===== config.mk =====
export PLATFORM = asap7
export DESIGN_NAME = usart_tx
export DESIGN_NICKNAME = d
export VERILOG_FILES = /design/src/rtl/usart_pkg.sv /design/src/rtl/usart_fifo.sv /design/src/rtl/usart_tx.sv
export SDC_FILE = /design/constraint.sdc
export NUM_CORES = 1
export LEC_CHECK = 0
export BUFFER_PORTS_ARGS = -buffer_cell BUFx3_ASAP7_75t_R
export CORE_ASPECT_RATIO = 1.5
export CORE_MARGIN = 2
export CORE_UTILIZATION = 42
export CORNER = WC
export DETAILED_ROUTE_END_ITERATION = 10
export MAX_ROUTING_LAYER = M5
export SLEW_MARGIN = 20
export SYNTH_ARGS = -nofsm -noshare
export SYNTH_HDL_FRONTEND = slang
export SYNTH_SLANG_ARGS = --single-unit
export TNS_END_PERCENT = 1

===== constraint.sdc =====
# times in ps, capacitances in fF
create_clock -name clk -period 630 [get_ports clk]
set_input_delay 94.5 -clock clk [delete_from_list [all_inputs] [get_ports clk]]
set_output_delay 94.5 -clock clk [all_outputs]
set_load 3 [all_outputs]

===== src/rtl/usart_pkg.sv =====
// Shared definitions for the USART transmit and receive paths:
// FSM state encoding, parity codes, default bit timing and small helpers.
package usart_pkg;

    typedef enum logic [2:0] {
        ST_IDLE   = 3'd0,
        ST_START  = 3'd1,
        ST_DATA   = 3'd2,
        ST_PARITY = 3'd3,
        ST_STOP   = 3'd4
    } tx_state_e;

    localparam int PAR_NONE = 0;
    localparam int PAR_ODD  = 1;
    localparam int PAR_EVEN = 2;

    localparam int DEFAULT_CLKS_PER_BIT = 434;

    function automatic int clog2(input int value);
        int result;
        result = 0;
        for (int i = 0; i < 31; i++) begin
            if ((32'd1 << i) < value) begin
                result = i + 1;
            end else begin
                result = result;
            end
        end
        return result;
    endfunction

    // Narrower data words are zero-extended by the caller, which leaves the XOR unchanged.
    function automatic logic parity_bit(input logic [7:0] data, input int mode);
        return (mode == PAR_ODD) ? ~^data : ^data;
    endfunction

endpackage


===== src/rtl/usart_fifo.sv =====
// Synchronous single-clock first-word-fall-through FIFO with occupancy count.
// Push when full and pop when empty are ignored.
module usart_fifo
    import usart_pkg::*;
#(
    parameter int WIDTH = 8,
    parameter int DEPTH = 4,
    localparam int PTR_W = clog2(DEPTH),
    localparam int CNT_W = PTR_W + 1
) (
    input  logic             clk,
    input  logic             reset,
    input  logic             push_i,
    input  logic [WIDTH-1:0] push_data_i,
    input  logic             pop_i,
    output logic [WIDTH-1:0] pop_data_o,
    output logic             full_o,
    output logic             empty_o,
    output logic [CNT_W-1:0] count_o
);

    logic [WIDTH-1:0] mem_q [DEPTH];
    logic [PTR_W-1:0] rd_ptr_q;
    logic [PTR_W-1:0] wr_ptr_q;
    logic [CNT_W-1:0] count_q;
    logic             push_ok_s;
    logic             pop_ok_s;

    assign full_o     = (count_q == CNT_W'(DEPTH));
    assign empty_o    = (count_q == '0);
    assign count_o    = count_q;
    assign pop_data_o = mem_q[rd_ptr_q];
    assign push_ok_s  = push_i & ~full_o;
    assign pop_ok_s   = pop_i & ~empty_o;

    // Pointers wrap naturally because DEPTH is a power of two.
    always_ff @(posedge clk) begin
        if (reset) begin
            rd_ptr_q <= '0;
            wr_ptr_q <= '0;
            count_q  <= '0;
        end else begin
            if (push_ok_s) begin
                wr_ptr_q <= wr_ptr_q + PTR_W'(1);
            end
            if (pop_ok_s) begin
                rd_ptr_q <= rd_ptr_q + PTR_W'(1);
            end
            case ({push_ok_s, pop_ok_s})
                2'b10:   count_q <= count_q + CNT_W'(1);
                2'b01:   count_q <= count_q - CNT_W'(1);
                default: count_q <= count_q;
            endcase
        end
    end

    always_ff @(posedge clk) begin
        if (push_ok_s) begin
            mem_q[wr_ptr_q] <= push_data_i;
        end
    end

endmodule


===== src/rtl/usart_tx.sv =====
// USART transmitter: buffers bytes in a small FIFO and serialises them as
// start / LSB-first data / optional parity / stop frames on a registered tx line.
module usart_tx
    import usart_pkg::*;
#(
    parameter int CLKS_PER_BIT = DEFAULT_CLKS_PER_BIT,
    parameter int DATA_BITS    = 8,
    parameter int PARITY       = PAR_NONE,
    parameter int STOP_BITS    = 1,
    parameter int FIFO_DEPTH   = 4,
    localparam int CNT_W       = clog2(FIFO_DEPTH) + 1
) (
    input  logic                 clk,
    input  logic                 reset,
    input  logic [DATA_BITS-1:0] tx_data,
    input  logic                 tx_valid,
    output logic                 tx_ready,
    output logic                 tx,
    output logic                 busy,
    output logic [CNT_W-1:0]     fifo_count
);

    localparam int BAUD_W = clog2(CLKS_PER_BIT);
    localparam logic [BAUD_W-1:0] BAUD_LAST = BAUD_W'(CLKS_PER_BIT - 1);
    localparam logic [3:0] DATA_LAST = 4'(DATA_BITS - 1);
    localparam logic [3:0] STOP_LAST = 4'(STOP_BITS - 1);

    tx_state_e              state_q, state_d;
    logic [BAUD_W-1:0]      baud_q, baud_d;
    logic [3:0]             bit_q, bit_d;
    logic [DATA_BITS-1:0]   shift_q, shift_d;
    logic                   par_q, par_d;
    logic                   tx_q, tx_d;

    logic                   fifo_pop_s;
    logic [DATA_BITS-1:0]   fifo_data_s;
    logic                   fifo_full_s;
    logic                   fifo_empty_s;
    logic                   bit_end_s;

    usart_fifo #(
        .WIDTH (DATA_BITS),
        .DEPTH (FIFO_DEPTH)
    ) u_fifo (
        .clk         (clk),
        .reset       (reset),
        .push_i      (tx_valid & tx_ready),
        .push_data_i (tx_data),
        .pop_i       (fifo_pop_s),
        .pop_data_o  (fifo_data_s),
        .full_o      (fifo_full_s),
        .empty_o     (fifo_empty_s),
        .count_o     (fifo_count)
    );

    assign tx_ready  = ~fifo_full_s;
    assign tx        = tx_q;
    assign busy      = (state_q != ST_IDLE) | (fifo_count != '0);
    assign bit_end_s = (baud_q == BAUD_LAST);

    // Next-state logic; popping in IDLE or on the last stop cycle makes the start bit begin on the next edge.
    always_comb begin
        state_d    = state_q;
        baud_d     = bit_end_s ? '0 : baud_q + BAUD_W'(1);
        bit_d      = bit_q;
        shift_d    = shift_q;
        par_d      = par_q;
        tx_d       = tx_q;
        fifo_pop_s = 1'b0;
        case (state_q)
            ST_IDLE: begin
                baud_d = '0;
                bit_d  = 4'd0;
                tx_d   = 1'b1;
                if (!fifo_empty_s) begin
                    fifo_pop_s = 1'b1;
                    shift_d    = fifo_data_s;
                    par_d      = parity_bit(8'(fifo_data_s), PARITY);
                    tx_d       = 1'b0;
                    state_d    = ST_START;
                end else begin
                    state_d = ST_IDLE;
                end
            end
            ST_START: begin
                if (bit_end_s) begin
                    state_d = ST_DATA;
                    tx_d    = shift_q[0];
                    bit_d   = 4'd0;
                end else begin
                    state_d = ST_START;
                end
            end
            ST_DATA: begin
                if (!bit_end_s) begin
                    state_d = ST_DATA;
                end else if (bit_q != DATA_LAST) begin
                    bit_d   = bit_q + 4'd1;
                    shift_d = shift_q >> 1;
                    tx_d    = shift_q[1];
                end else if (PARITY != PAR_NONE) begin
                    state_d = ST_PARITY;
                    tx_d    = par_q;
                end else begin
                    state_d = ST_STOP;
                    tx_d    = 1'b1;
                    bit_d   = 4'd0;
                end
            end
            ST_PARITY: begin
                if (bit_end_s) begin
                    state_d = ST_STOP;
                    tx_d    = 1'b1;
                    bit_d   = 4'd0;
                end else begin
                    state_d = ST_PARITY;
                end
            end
            ST_STOP: begin
                if (!bit_end_s) begin
                    state_d = ST_STOP;
                end else if (bit_q != STOP_LAST) begin
                    bit_d = bit_q + 4'd1;
                end else if (!fifo_empty_s) begin
                    fifo_pop_s = 1'b1;
                    shift_d    = fifo_data_s;
                    par_d      = parity_bit(8'(fifo_data_s), PARITY);
                    tx_d       = 1'b0;
                    bit_d      = 4'd0;
                    state_d    = ST_START;
                end else begin
                    tx_d    = 1'b1;
                    state_d = ST_IDLE;
                end
            end
            default: begin
                state_d = ST_IDLE;
                tx_d    = 1'b1;
            end
        endcase
    end

    // State, counters and the registered line driver.
    always_ff @(posedge clk) begin
        if (reset) begin
            state_q <= ST_IDLE;
            baud_q  <= '0;
            bit_q   <= 4'd0;
            shift_q <= '0;
            par_q   <= 1'b0;
            tx_q    <= 1'b1;
        end else begin
            state_q <= state_d;
            baud_q  <= baud_d;
            bit_q   <= bit_d;
            shift_q <= shift_d;
            par_q   <= par_d;
            tx_q    <= tx_d;
        end
    end

endmodule

---- Word-level counts from Yosys, hierarchy flattened ----
Memory sizes are Yosys's and may differ from the RTL's. A register that Yosys moved wholly into a read port is not among the register bits.
Cells that the tools add are included.
cells by class
  $add $sub $neg .......................... 6
  equality and inequality tests ........... 19
  muxes and demuxes ....................... 38
  bitwise logic cells ..................... 6
  reduce and logical (&&, ||, !) cells .... 14
operator list
  cell                                                   count
  two-way mux 8 bit                                      5
  two-way mux 4 bit                                      6
  one-hot mux 8 bit (3 select lines)                     1
  one-hot mux 4 bit (4 select lines)                     1
  two-way mux 3 bit                                      5
  one-hot mux 3 bit (5 select lines)                     1
  AND reduction 5 bit                                    3
  two-way mux 1 bit                                      13
  inequality test 2 bit, second input constant           6
  adder 9 x 1 -> 9 bit, second input constant            1
  == test 9 bit, second input constant                   1
  inequality test 3 bit, second input constant           3
  nonzero test 3 bit                                     3
  nonzero test 4 bit                                     2
  == test 3 x 2 -> 1 bit, second input constant          2
  == test 3 bit, second input constant                   2
  zero test 3 bit                                        2
  two-way mux 2 bit                                      3
  one-hot mux 3 bit (2 select lines)                     1
  one-hot mux 1 bit (5 select lines)                     1
  adder 2 x 1 -> 2 bit, second input constant            2
  adder 4 x 1 -> 4 bit, second input constant            1
  inequality test 4 x 3 -> 1 bit, second input constant  1
  adder 3 x 1 -> 3 bit, second input constant            1
  other kinds (13)                                       16
storage, ports and cells
  input port bits ......................... 11
  memories kept ........................... 1
  RAM bits ................................ 32
  logic and storage cells ................. 92
  register bits after elaboration ......... 32
  output and inout bits ................... 6
memory list
  name          depth  bits a word  read ports  clocked after Yosys merged registers in  write ports  line              RTL
  u_fifo.mem_q  4      8            1           1                                        1            usart_fifo.sv:22  logic [WIDTH-1:0] mem_q [DEPTH];

---- Longest topological paths before layout ----
Gate-level depths: netlist of the first run.
  depth in word-level cells ............... 8
  gate-level depth with buffers ........... 9
  gate-level depth less buffers ........... 6

---- By module ----
From an unflattened synthesis of the first run, not the netlist that was laid out.
second synthesis, totals
  cells, all modules ...................... 401
  area, all modules ....................... 51.088 sq um
modules (own cells, without submodules)
  module      times used  cells an instance  seq. area each (sq um)  area an instance (sq um)
  usart_fifo  1           228                11.956                  29.145
  usart_tx    1           173                7.290                   21.943

---- Worst setup path after synthesis of the first run ----
Ideal clock, no wire load.
  path type ............................... register to register
  start point ............................. register bit_q[0]
  end point ............................... register shift_q[5]
  arrival ................................. 401.4 ps
  data required time ...................... 601.5 ps
  setup time .............................. 28.5 ps
  slack ................................... 200.0 ps
  stages on the path, launching flop included .. 8
  path buffers ............................ 1
  period minus slack after synthesis ...... 430.0 ps
  cells stage by stage .................... DFFHQNx1 > OR3x2 > OR2x2 > AO21x1 > OA211x2 > BUFx6f > NOR2x1 > OA21x2
on the way
  cells in the longest elaborated chain, start to end .. 3
  elaborated cells on any way between the ends .. 5
  classes of those cells .................. 3 x eq/ne; 2 x reduce/logical
RTL lines
  what                                                                  line                             RTL
  from (decl)                                                           usart_tx.sv:30                   logic [3:0] bit_q, bit_d;
  from (signal assigned)                                                usart_tx.sv:155                  bit_q <= bit_d;
  inequality test 4 x 3 -> 1 bit or nonzero test 4 bit (tied branches)  usart_tx.sv:97, usart_tx.sv:122
  inequality test 2 bit (no line)                                       n/a
  AND reduction 5 bit (no line) (*)                                     n/a
  to (signal assigned)                                                  usart_tx.sv:156                  shift_q <= shift_d;
  to (decl)                                                             usart_tx.sv:31                   logic [DATA_BITS-1:0] shift_q, shift_d;
Every way passes the cells marked *; elsewhere a longest branch is shown, timed or not.
A chain may end at the register's enable or synchronous reset.

---- Final worst setup path of the first run ----
  start point ............................. register state_q[1]
  end point ............................... register shift_q[2]
on the way
  cells in the longest elaborated chain, start to end .. 3
  elaborated cells on any way between the ends .. 10
  classes of those cells .................. 6 x eq/ne; 1 x mux; 3 x reduce/logical
RTL lines
  what                                                                   line             RTL
  from (decl)                                                            usart_tx.sv:28   tx_state_e state_q, state_d;
  from (signal assigned)                                                 usart_tx.sv:153  state_q <= state_d;
  == test 3 bit (tied with other cells)                                  usart_tx.sv:70   case (state_q)
  inequality test 2 bit (no line) or nonzero test 3 bit (tied branches)  n/a
  AND reduction 5 bit (no line)                                          n/a
Parallel ways exist; a longest one is shown, timed or not.

==> results.md, run 1 <==
* Status: complete, no violations
* Number of nets produced by synthesis at 389
* DRT Pass-1 Iters at 2
* Share of cells above drive strength 1 at 27.0%
* Top cells by area, synth: DFFHQNx1 40%, NOR2x1 9.0%, AO21x1 8.3%
* Max FO, Critical Path at 16
* Via count at 2987
* Leak pwr at 602 nW
* Worst Skew at 6.03 ps
* Core ar. at 110 sq um
* Via-to-Cell Ratio at 6.18
* P per Cell Area at 7700 nW/um^2
* Fin crit share at 78.4%
* RePlAce Congestion at 0.588
* Sequential element share of the synthesized area at 40.4%
* Worst path required time at 715 ps
* Final setup viols at 0
* Compound-gate portion of the synthesized area at 21.6%
* Worst skew pair latency at 90 ps
* Worst Setup Start Kind: flip-flop
* Tmin final at 494 ps
* Most common cell after layout, fill and taps aside: DFFHQNx1
* Routed wire length at 786 um
* #FFs+latches synth at 66
* DP HPWL at 559 um
* Total gr overflow at 0
* Largest net degree at the start of global routing at 33
* Hold crit path type: input pin to flip-flop
* Setup TNS at 0 ps
* Least-Margin Pin Slew at 233 ps
* DR WL/cell at 1.63 um
* Residual DRC count at 0
* Slew Viols, Final at 0
* N_diodes at 0
* Sink Count at 66
* I/O pin count at 17
* Max_cap viols at 0
* VDD IR-drop max at 1.94 mV
* CP Capture Type: flip-flop
* Max-slew headroom at 27.3%
* Die area at 216 sq um
* Clk buf depth at 2
* CP arrival at 579 ps
* Most frequent cells in the layout: 65 x DFFHQNx1, 49 x NOR2x1, 45 x AO21x1, 35 x INVx1, 35 x NAND2x1
* XOR/XNOR share of the synthesized area at 2.36%
* DRT iter0 DRCs at 61
* Pre-CTS WS at 142 ps
* M2 WL at 316 um
* ANT nets after route at 0
* Avg Inst Size Synth at 0.126 sq um
* Number of global-route vias before repair at 2896
* Post-synthesis cell type with the largest combined area: DFFHQNx1
* RSZ-0062 raised after global routing: false
* Die Span Y at 17.0 um
* Hold Fails Final Rpt at 0
* Synth Warn # at 1
* Clock buffer count from CTS at 9
* IO Port Bufs at 16
* Main combinational cell family by area after synthesis: simple AND/OR/NAND/NOR gates
* Post-CTS Setup Inserts at 0
* Nets at 395
* Setup Crit Path Kind: flip-flop to flip-flop
* WL M4 at 39 um
* Power Total at 396 uW
* Hold buffer count at cts at 0
* Layout area overhead at 7.92%
* Simple-Gate Fraction of Synth Area at 27.3%
* Synth Cell Area at 47.7 sq um
* M3 WL post-DR at 401 um
* CTS root buf: BUFx4
* # fillers at 589
* H-Tree Depth at 3
* Setup ws final at 136 ps
* Adder-Cell Fraction of Synth Area at 0%
* Die X at 12.7 um
* All-Layer GR Usage at 6.01%
* Netlist cell types at 31
* Clk pin slew, worst setup/hold paths at 33 ps
* Num rows at 47
* CTS tree: built
* Post-CTS Resized at 0
* Cells after Synth at 378
* First-pass GRT wire length at 1310 um
* Post-synth top area share at 40.4%
* Maximum clock frequency at 2020 MHz
* Initial Utilization at 43.5%
==> kinds of logic after synthesis <==
group | count (synthesis)
flops | 66
xor+xnor | 7
simple gates | 147
compound gates | 99
buf+inv | 59
==> synth_stat cells <==
| library cell | instances |
|---|---|
| AND2x2 | 9 |
| AND3x1 | 23 |
| AND4x1 | 3 |
| AND4x2 | 3 |
| AND5x1 | 1 |
| AO21x1 | 45 |
| AO33x2 | 1 |
| AOI211x1 | 1 |
| AOI21x1 | 5 |
| BUFx2 | 8 |
| BUFx3 | 6 |
| BUFx4f | 1 |
| BUFx6f | 6 |
| BUFx8 | 1 |
| DFFHQNx1 | 66 |
| INVx1 | 35 |
| INVx2 | 1 |
| INVx5 | 1 |
| NAND2x1 | 35 |
| NOR2x1 | 49 |
| OA211x2 | 25 |
| OA21x2 | 14 |
| OA221x2 | 1 |
| OA22x2 | 1 |
| OAI21x1 | 5 |
| OAI22x1 | 1 |
| OR2x2 | 7 |
| OR3x1 | 16 |
| OR3x2 | 1 |
| XNOR2x2 | 5 |
| XOR2x2 | 2 |
==> critical path, stage by stage (launching register included) <==
cell and delay (ps):
DFFHQNx1 132, NAND2x1 62, NOR2x1 36, AO21x1 44, OA211x2 97, OA211x2 79
OA21x2 37
==> path summary, 6_finish.rpt <==
path,start,endpoint,slack (ps),depth (start not counted)
min,reset,u_fifo.count_o[0]$_SDFFE_PP0P_,35,2
max reg2reg,state_q[1]$_SDFFE_PP0P_,shift_q[2]$_SDFFE_PP0P_,136,6
min reg2reg,bit_q[2]$_SDFFE_PP0P_,bit_q[2]$_SDFFE_PP0P_,92,1
max,state_q[1]$_SDFFE_PP0P_,shift_q[2]$_SDFFE_PP0P_,136,6
==> where the power goes <==
part	switching (mW)	leakage, nW	internal, mW
Clock	0.0329	30.9	0.0395
Combinational	0.0620	383	0.0813
Sequential	0.0281	188	0.152
Total	0.123	602	0.272
==> through the flow <==
step / cell area (sq um) / hold WS [ps] / std cells / util [%]
after global routing: 51.4 / 31.1 / 483 / 46.9
after CTS: 51.4 / 33.1 / 483 / 46.9
after floorplan: 47.7 / 87.6 / 378 / -
after global placement: 49.6 / 91.4 / 467 / 45.3
final: 51.4 / 34.7 / 483 / 46.9
after detailed placement: 49.6 / 91.7 / 467 / 45.3
==> cell type report <==
class	count	area [sq um]	share of cell area, %
clock buffer	16	1.82	3.54
inverter	37	1.69	3.29
multi-input combinational	253	24.5	47.5
sequential	66	19.3	37.4
tap	94	2.74	5.33
timing repair buffer	17	1.47	2.86
==> sequential cells by signal, summed over array words and instances (netlist names), named ones only <==
name and count:
tx 1, baud_q 9, u_fifo.wr_ptr_q 2, u_fifo.rd_ptr_q 2
shift_q 8, u_fifo.count_o 3, state_q 3, u_fifo.mem_q 32
bit_q 4
==> layer usage <==
metal	share of wire, %	track usage [%]	up-vias
M1	-	-	1277
M2	40	9.26	1604
M5	3.7	2.08	0
M4	5.0	1.36	26
M6	0	-	0
M3	51	9.70	80
M7	0	-	-
Power figures use the tool's default switching activity.
==> run 2, diff against run 1 <==
==> constraint.sdc (replaced) <==
# times in ps, capacitances in fF
create_clock -name clk -period 395 [get_ports clk]
set_input_delay 59.25 -clock clk [delete_from_list [all_inputs] [get_ports clk]]
set_output_delay 59.25 -clock clk [all_outputs]
set_load 3 [all_outputs]
==> results.md, run 2 (same netlist as run 1, synthesis figures left out) <==
* Status: complete, but fails checks
* Failing checks: negative setup slack
* Leak pwr at 747 nW
* Worst Skew at 5.59 ps
* Clk buf depth at 2
* Final instance area at 57.6 sq um
* Sink Count at 66
* Worst path required time at 466 ps
* Post-placement cell count at 520
* Tmin final at 410 ps
* Grt M4 use at 1.38%
* R2R setup slack at -15 ps
* Initial Utilization at 43.5%
* CP arrival at 481 ps
* First-pass GRT wire length at 1440 um
* Number of global-route vias before repair at 3315
* P per Cell Area at 11500 nW/um^2
* Worst Hold End: bit_q[2]$_SDFFE_PP0P_
* Residual DRC count at 0
* I/O pin count at 17
* Hold depth at 3
* Die Span Y at 17.0 um
* Setup TNS at -127 ps
* Die X at 12.7 um
* Worst Setup Start Kind: flip-flop
* Final setup viols at 13
* R2r endpoint: u_fifo.count_o[1]$_SDFFE_PP0P_
* Hold crit path type: input pin to flip-flop
* Share of cells above drive strength 1 at 39.3%
* Core ar. at 110 sq um
* Most frequent cells in the layout: 65 x DFFHQNx1, 55 x BUFx2, 49 x NOR2x1, 44 x AO21x1, 35 x INVx1
* Clock buffer count from CTS at 9
* Reg with most FFs: u_fifo.mem_q
* Worst hold start: reset
* Maximum clock frequency at 2440 MHz
* Critical R2R Launch: state_q[1]$_SDFFE_PP0P_
* Worst skew pair latency at 90 ps
* Grt peak-use layer: M3
* Via-to-Cell Ratio at 5.98
* DP HPWL at 610 um
* DR WL/cell at 1.54 um
* DRT Pass-1 Iters at 4
* Comb pwr share at 42.6%
* Num rows at 47
* Worst r2r path cells at 8
* Most common cell after layout, fill and taps aside: DFFHQNx1
* Int Power at 457 uW
* Reg power frac at 41.4%
* Layout area overhead at 20.9%
* DRT iter0 DRCs at 79
* GRT M2 Usage at 9.91%
* Die area at 216 sq um
* CTS tree: built
* Clk pin slew, worst setup/hold paths at 33 ps
* VDD IR-drop max at 2.81 mV
* RSZ-0062 raised after global routing: true
* Total gr overflow at 0
* Layout Cells excl Fill at 554
* Via count at 3314
* Max-slew headroom at 71.9%
* ANT nets after route at 0
* All-Layer GR Usage at 6.55%
* RePlAce Congestion at 0.608
* IO Port Bufs at 16
* M3 Track Usage GR at 10.9%
* Slew Viols, Final at 0
* CTS root buf: BUFx4
* Sw Ratio at 31.2%
* Routed wire length at 852 um
* Setup ws final at -14.8 ps
* Setup Crit Path Kind: flip-flop to flip-flop
* Max FO, Critical Path at 5
* Max FFs per register at 32
* Net switching power figure at 208 uW
* Fin crit share at 104%
* # fillers at 634
* DP Area at 54.0 sq um
* N_diodes at 0
* H-Tree Depth at 3
* Hold Fails Final Rpt at 0
* Max_cap viols at 0
* Nets at 466
* Power Total at 665 uW
* Least-Margin Pin Slew at 89.9 ps
* CP Capture Type: flip-flop
* Pre-CTS WS at -35.5 ps
* Clock share of power at 16.0%
* Largest net degree at the start of global routing at 33
* Top Registers: u_fifo.mem_q: 32 flops, baud_q: 9 flops, shift_q: 8 flops
## run 2: cell types whose count changed in the layout (fill, tap and decap cells not counted), moves of 2 or more
cell     previous run  this run
AND3x1             23        21
NAND2x1            35        33
BUFx6f              0         6
NAND2x2             0         2
BUFx2               3        55
BUFx3              16        28
## run 2: repair_timing
item                                   4_1_cts  5_1_grt
setup buffers                                7        1
setup endpoints to repair                   51       40
pin swaps                                   10       13
cloned                                       1        0
hold buffers                                 7        2
endpoints found under the hold margin       19        8
resized for setup                           11        5
## run 2: layout make-up
type,instances,area [sq um],area share (%)
repair buffers,87,7.38,12.8
flip-flops and latches,66,19.3,33.4
clock buffers,15,1.57,2.73
inverters,37,1.69,2.94
well taps,94,2.74,4.76
multi-input cells,254,24.9,43.2
clock inverters,1,0.0729,0.127
## run 2: critical path, cell delays in order, from the launching register on
cell and delay (ps):
DFFHQNx1 109, BUFx3 48, AND2x4 32, BUFx6f 25, OA221x2 50, AND3x1 33
NAND2x1 23, AND3x1 39, OA21x2 30
## run 2: per-stage QoR
| step | utilization, % | hold WS, ps |
|---|---|---|
| 3_3_place_gp | 49.2 | 98.1 |
| 5_1_grt | 52.5 | 15.3 |
| 3_5_place_dp | 49.2 | 97.0 |
| 6_report | 52.5 | 21.0 |
| 2_1_floorplan | - | 72.0 |
| 4_1_cts | 52.1 | 0.0695 |
## run 2: worst max-delay path by stage
stage / from / endpoint / slack [ps] / cells after the start
2_1_floorplan: bit_q[0]$_SDFFE_PP0P_ / shift_q[5]$_SDFFE_PP0P_ / -31 / 7
3_3_place_gp: state_q[1]$_SDFFE_PP0P_ / u_fifo.count_o[1]$_SDFFE_PP0P_ / -30 / 8
3_5_place_dp: state_q[1]$_SDFFE_PP0P_ / u_fifo.count_o[1]$_SDFFE_PP0P_ / -36 / 8
4_1_cts: state_q[1]$_SDFFE_PP0P_ / u_fifo.count_o[1]$_SDFFE_PP0P_ / -13 / 8
5_1_grt: state_q[1]$_SDFFE_PP0P_ / shift_q[7]$_SDFFE_PP0P_ / -22 / 7
6_report: state_q[1]$_SDFFE_PP0P_ / u_fifo.count_o[1]$_SDFFE_PP0P_ / -15 / 8
## run 2: power by group through the flow
stage	Sequential, mW	Combinational, mW	Clock (mW)
detailed placement	0.282	0.266	0
global placement	0.282	0.263	0
floorplan	0.283	0.216	0
finish	0.275	0.283	0.107
CTS	0.276	0.282	0.109
global route	0.279	0.300	0.115
## run 2: layer usage
| layer | vias up | wire, um |
|---|---|---|
| M1 | 1422 | - |
| M2 | 1775 | 332 |
| M3 | 90 | 453 |
| M4 | 27 | 38 |
| M5 | 0 | 26 |
| M6 | 0 | 0 |
| M7 | - | 0 |
==> run 3, diff against run 2 <==
--- a/config.mk
+++ b/config.mk
@@ -11,6 +11,7 @@
 export CORE_UTILIZATION = 42
 export CORNER = WC
 export DETAILED_ROUTE_END_ITERATION = 10
+export GPL_TIMING_DRIVEN = 0
 export MAX_ROUTING_LAYER = M5
 export SLEW_MARGIN = 20
 export SYNTH_ARGS = -nofsm -noshare
==> results.md, run 3 (same netlist as run 1, synthesis figures left out) <==
* Hold crit path type: input pin to flip-flop
* Final setup viols at 13
* RePlAce Congestion at 0.568
* CP Capture Type: flip-flop
* Most common cell after layout, fill and taps aside: DFFHQNx1
* Total gr overflow at 0
* P per Cell Area at 11500 nW/um^2
* Slew Viols, Final at 0
* DP HPWL at 626 um
* Max FO, Critical Path at 8
* Die area at 216 sq um
* Top Registers: u_fifo.mem_q: 32 flops, baud_q: 9 flops, shift_q: 8 flops
* N_diodes at 0
* Number of global-route vias before repair at 3199
* Max_cap viols at 0
* DRT iter0 DRCs at 71
* Status: complete, but fails checks
* Maximum clock frequency at 2410 MHz
* Initial Utilization at 43.5%
* Largest net degree at the start of global routing at 11
* Via count at 3277
* DRT Pass-1 Iters at 3
* ANT nets after route at 0
* Reg with most FFs: u_fifo.mem_q
* DP Area at 51.7 sq um
* Most frequent cells in the layout: 66 x DFFHQNx1, 49 x NOR2x1, 44 x AO21x1, 43 x BUFx2, 35 x INVx1
* Least-Margin Pin Slew at 107 ps
* # fillers at 607
* Sink Count at 66
* Fin crit share at 105%
* Core ar. at 110 sq um
* Worst path required time at 465 ps
* Die Span Y at 17.0 um
* Residual DRC count at 0
* Leak pwr at 769 nW
* Tmin final at 415 ps
* Num rows at 47
* Register area at 19.2 sq um
* Setup Crit Path Kind: flip-flop to flip-flop
* CTS root buf: BUFx4
* DR WL/cell at 1.66 um
* Layout area overhead at 21.0%
* Clk pin slew, worst setup/hold paths at 33 ps
* Worst Skew at 5.89 ps
* I/O pin count at 17
* CTS tree: built
* Slowest stage cell, crit path: DFFHQNx1
* Hold Fails Final Rpt at 0
* Power Total at 664 uW
* Die X at 12.7 um
* Worst Setup Start Kind: flip-flop
* All-Layer GR Usage at 6.79%
* RSZ-0062 raised after global routing: true
* Crit path cell chain: OR3x2, OR2x2, AO21x1, OA211x2, BUFx6f, NOR2x1, OA21x2
* Routed wire length at 899 um
* Nets at 454
* Share of cells above drive strength 1 at 37.5%
* IO Port Bufs at 15
* First-pass GRT wire length at 1470 um
* H-Tree Depth at 3
* Worst skew pair latency at 89 ps
* VDD IR-drop max at 2.63 mV
* Via-to-Cell Ratio at 6.05
* Failing checks: negative setup slack
* Setup ws final at -20.0 ps
* Final instance area at 57.6 sq um
* Max-slew headroom at 66.6%
* Clock buffer count from CTS at 9
* Clk buf depth at 2
* CP arrival at 485 ps
* Slowest cell delay on critical path at 99 ps
* Max FFs per register at 32
* Multi-input gate area at 24.8 sq um
## run 3: cell count changes in the layout (fill, tap and decap cells not counted), moves of 3 or more
| cell | change |
|---|---|
| BUFx3 | -7 |
| BUFx2 | -12 |
| BUFx6f | +3 |
| BUFx12f | +3 |
## run 3: final timing paths
| path | from | to | slack [ps] | depth (start not counted) |
|---|---|---|---|---|
| hold reg to reg | bit_q[2]$_SDFFE_PP0P_ | bit_q[2]$_SDFFE_PP0P_ | 94 | 1 |
| setup / recovery | bit_q[0]$_SDFFE_PP0P_ | shift_q[3]$_SDFFE_PP0P_ | -20 | 7 |
| setup reg to reg | bit_q[0]$_SDFFE_PP0P_ | shift_q[3]$_SDFFE_PP0P_ | -20 | 7 |
| hold / removal | reset | bit_q[2]$_SDFFE_PP0P_ | 17 | 3 |
## run 3: power breakdown
group          total [mW]  leakage, nW  internal [mW]  switching, mW
registers           0.279          188          0.242         0.0376
logic               0.269          551          0.153          0.115
clock network       0.116         30.9         0.0631         0.0532
## run 3: through the flow
step	hold WS (ps)	util (%)	setup TNS [ps]	instances	worst slack, ps
floorplan	72.0	-	-1091	378	-30.9
global placement	89.7	47.2	-2057	487	-51.0
detailed placement	91.3	47.2	-2102	487	-53.1
CTS	0.433	51.8	-234	531	-20.7
global route	13.1	52.6	-537	542	-31.4
finish	17.3	52.6	-207	542	-20.0
## run 3: worst max-delay path: cells and delay by family (launching register included)
family          cells  cell delay [ps]
compound gates      3              139
buf+inv             1               40
flops               1               99
simple gates        3              116
## run 3: repair_timing
action	in CTS	in global routing
setup endpoints to repair	52	54
setup buffers	26	3
endpoints found under the hold margin	5	32
cloned	1	0
hold buffers	1	8
pin swaps	14	33
resized for setup	26	3
## run 3: cell type report
type	count	area share, %
Sequential cell	66	33.4
Timing Repair Buffer	54	7.44
Inverter	37	2.93
Clock buffer	16	3.16
Buffer	22	5.34
Multi-Input combinational cell	253	43.0
Tap cell	94	4.75
## run 3: per-layer routing
layer	share of wire, %	global-route usage (%)	vias up	wire length (um)
M1	-	-	1395	-
M2	38	10.5	1769	338
M3	55	11.5	93	493
M4	5.1	1.45	20	46
M5	2.3	1.63	0	21
M6	0	-	0	0
M7	0	-	-	0
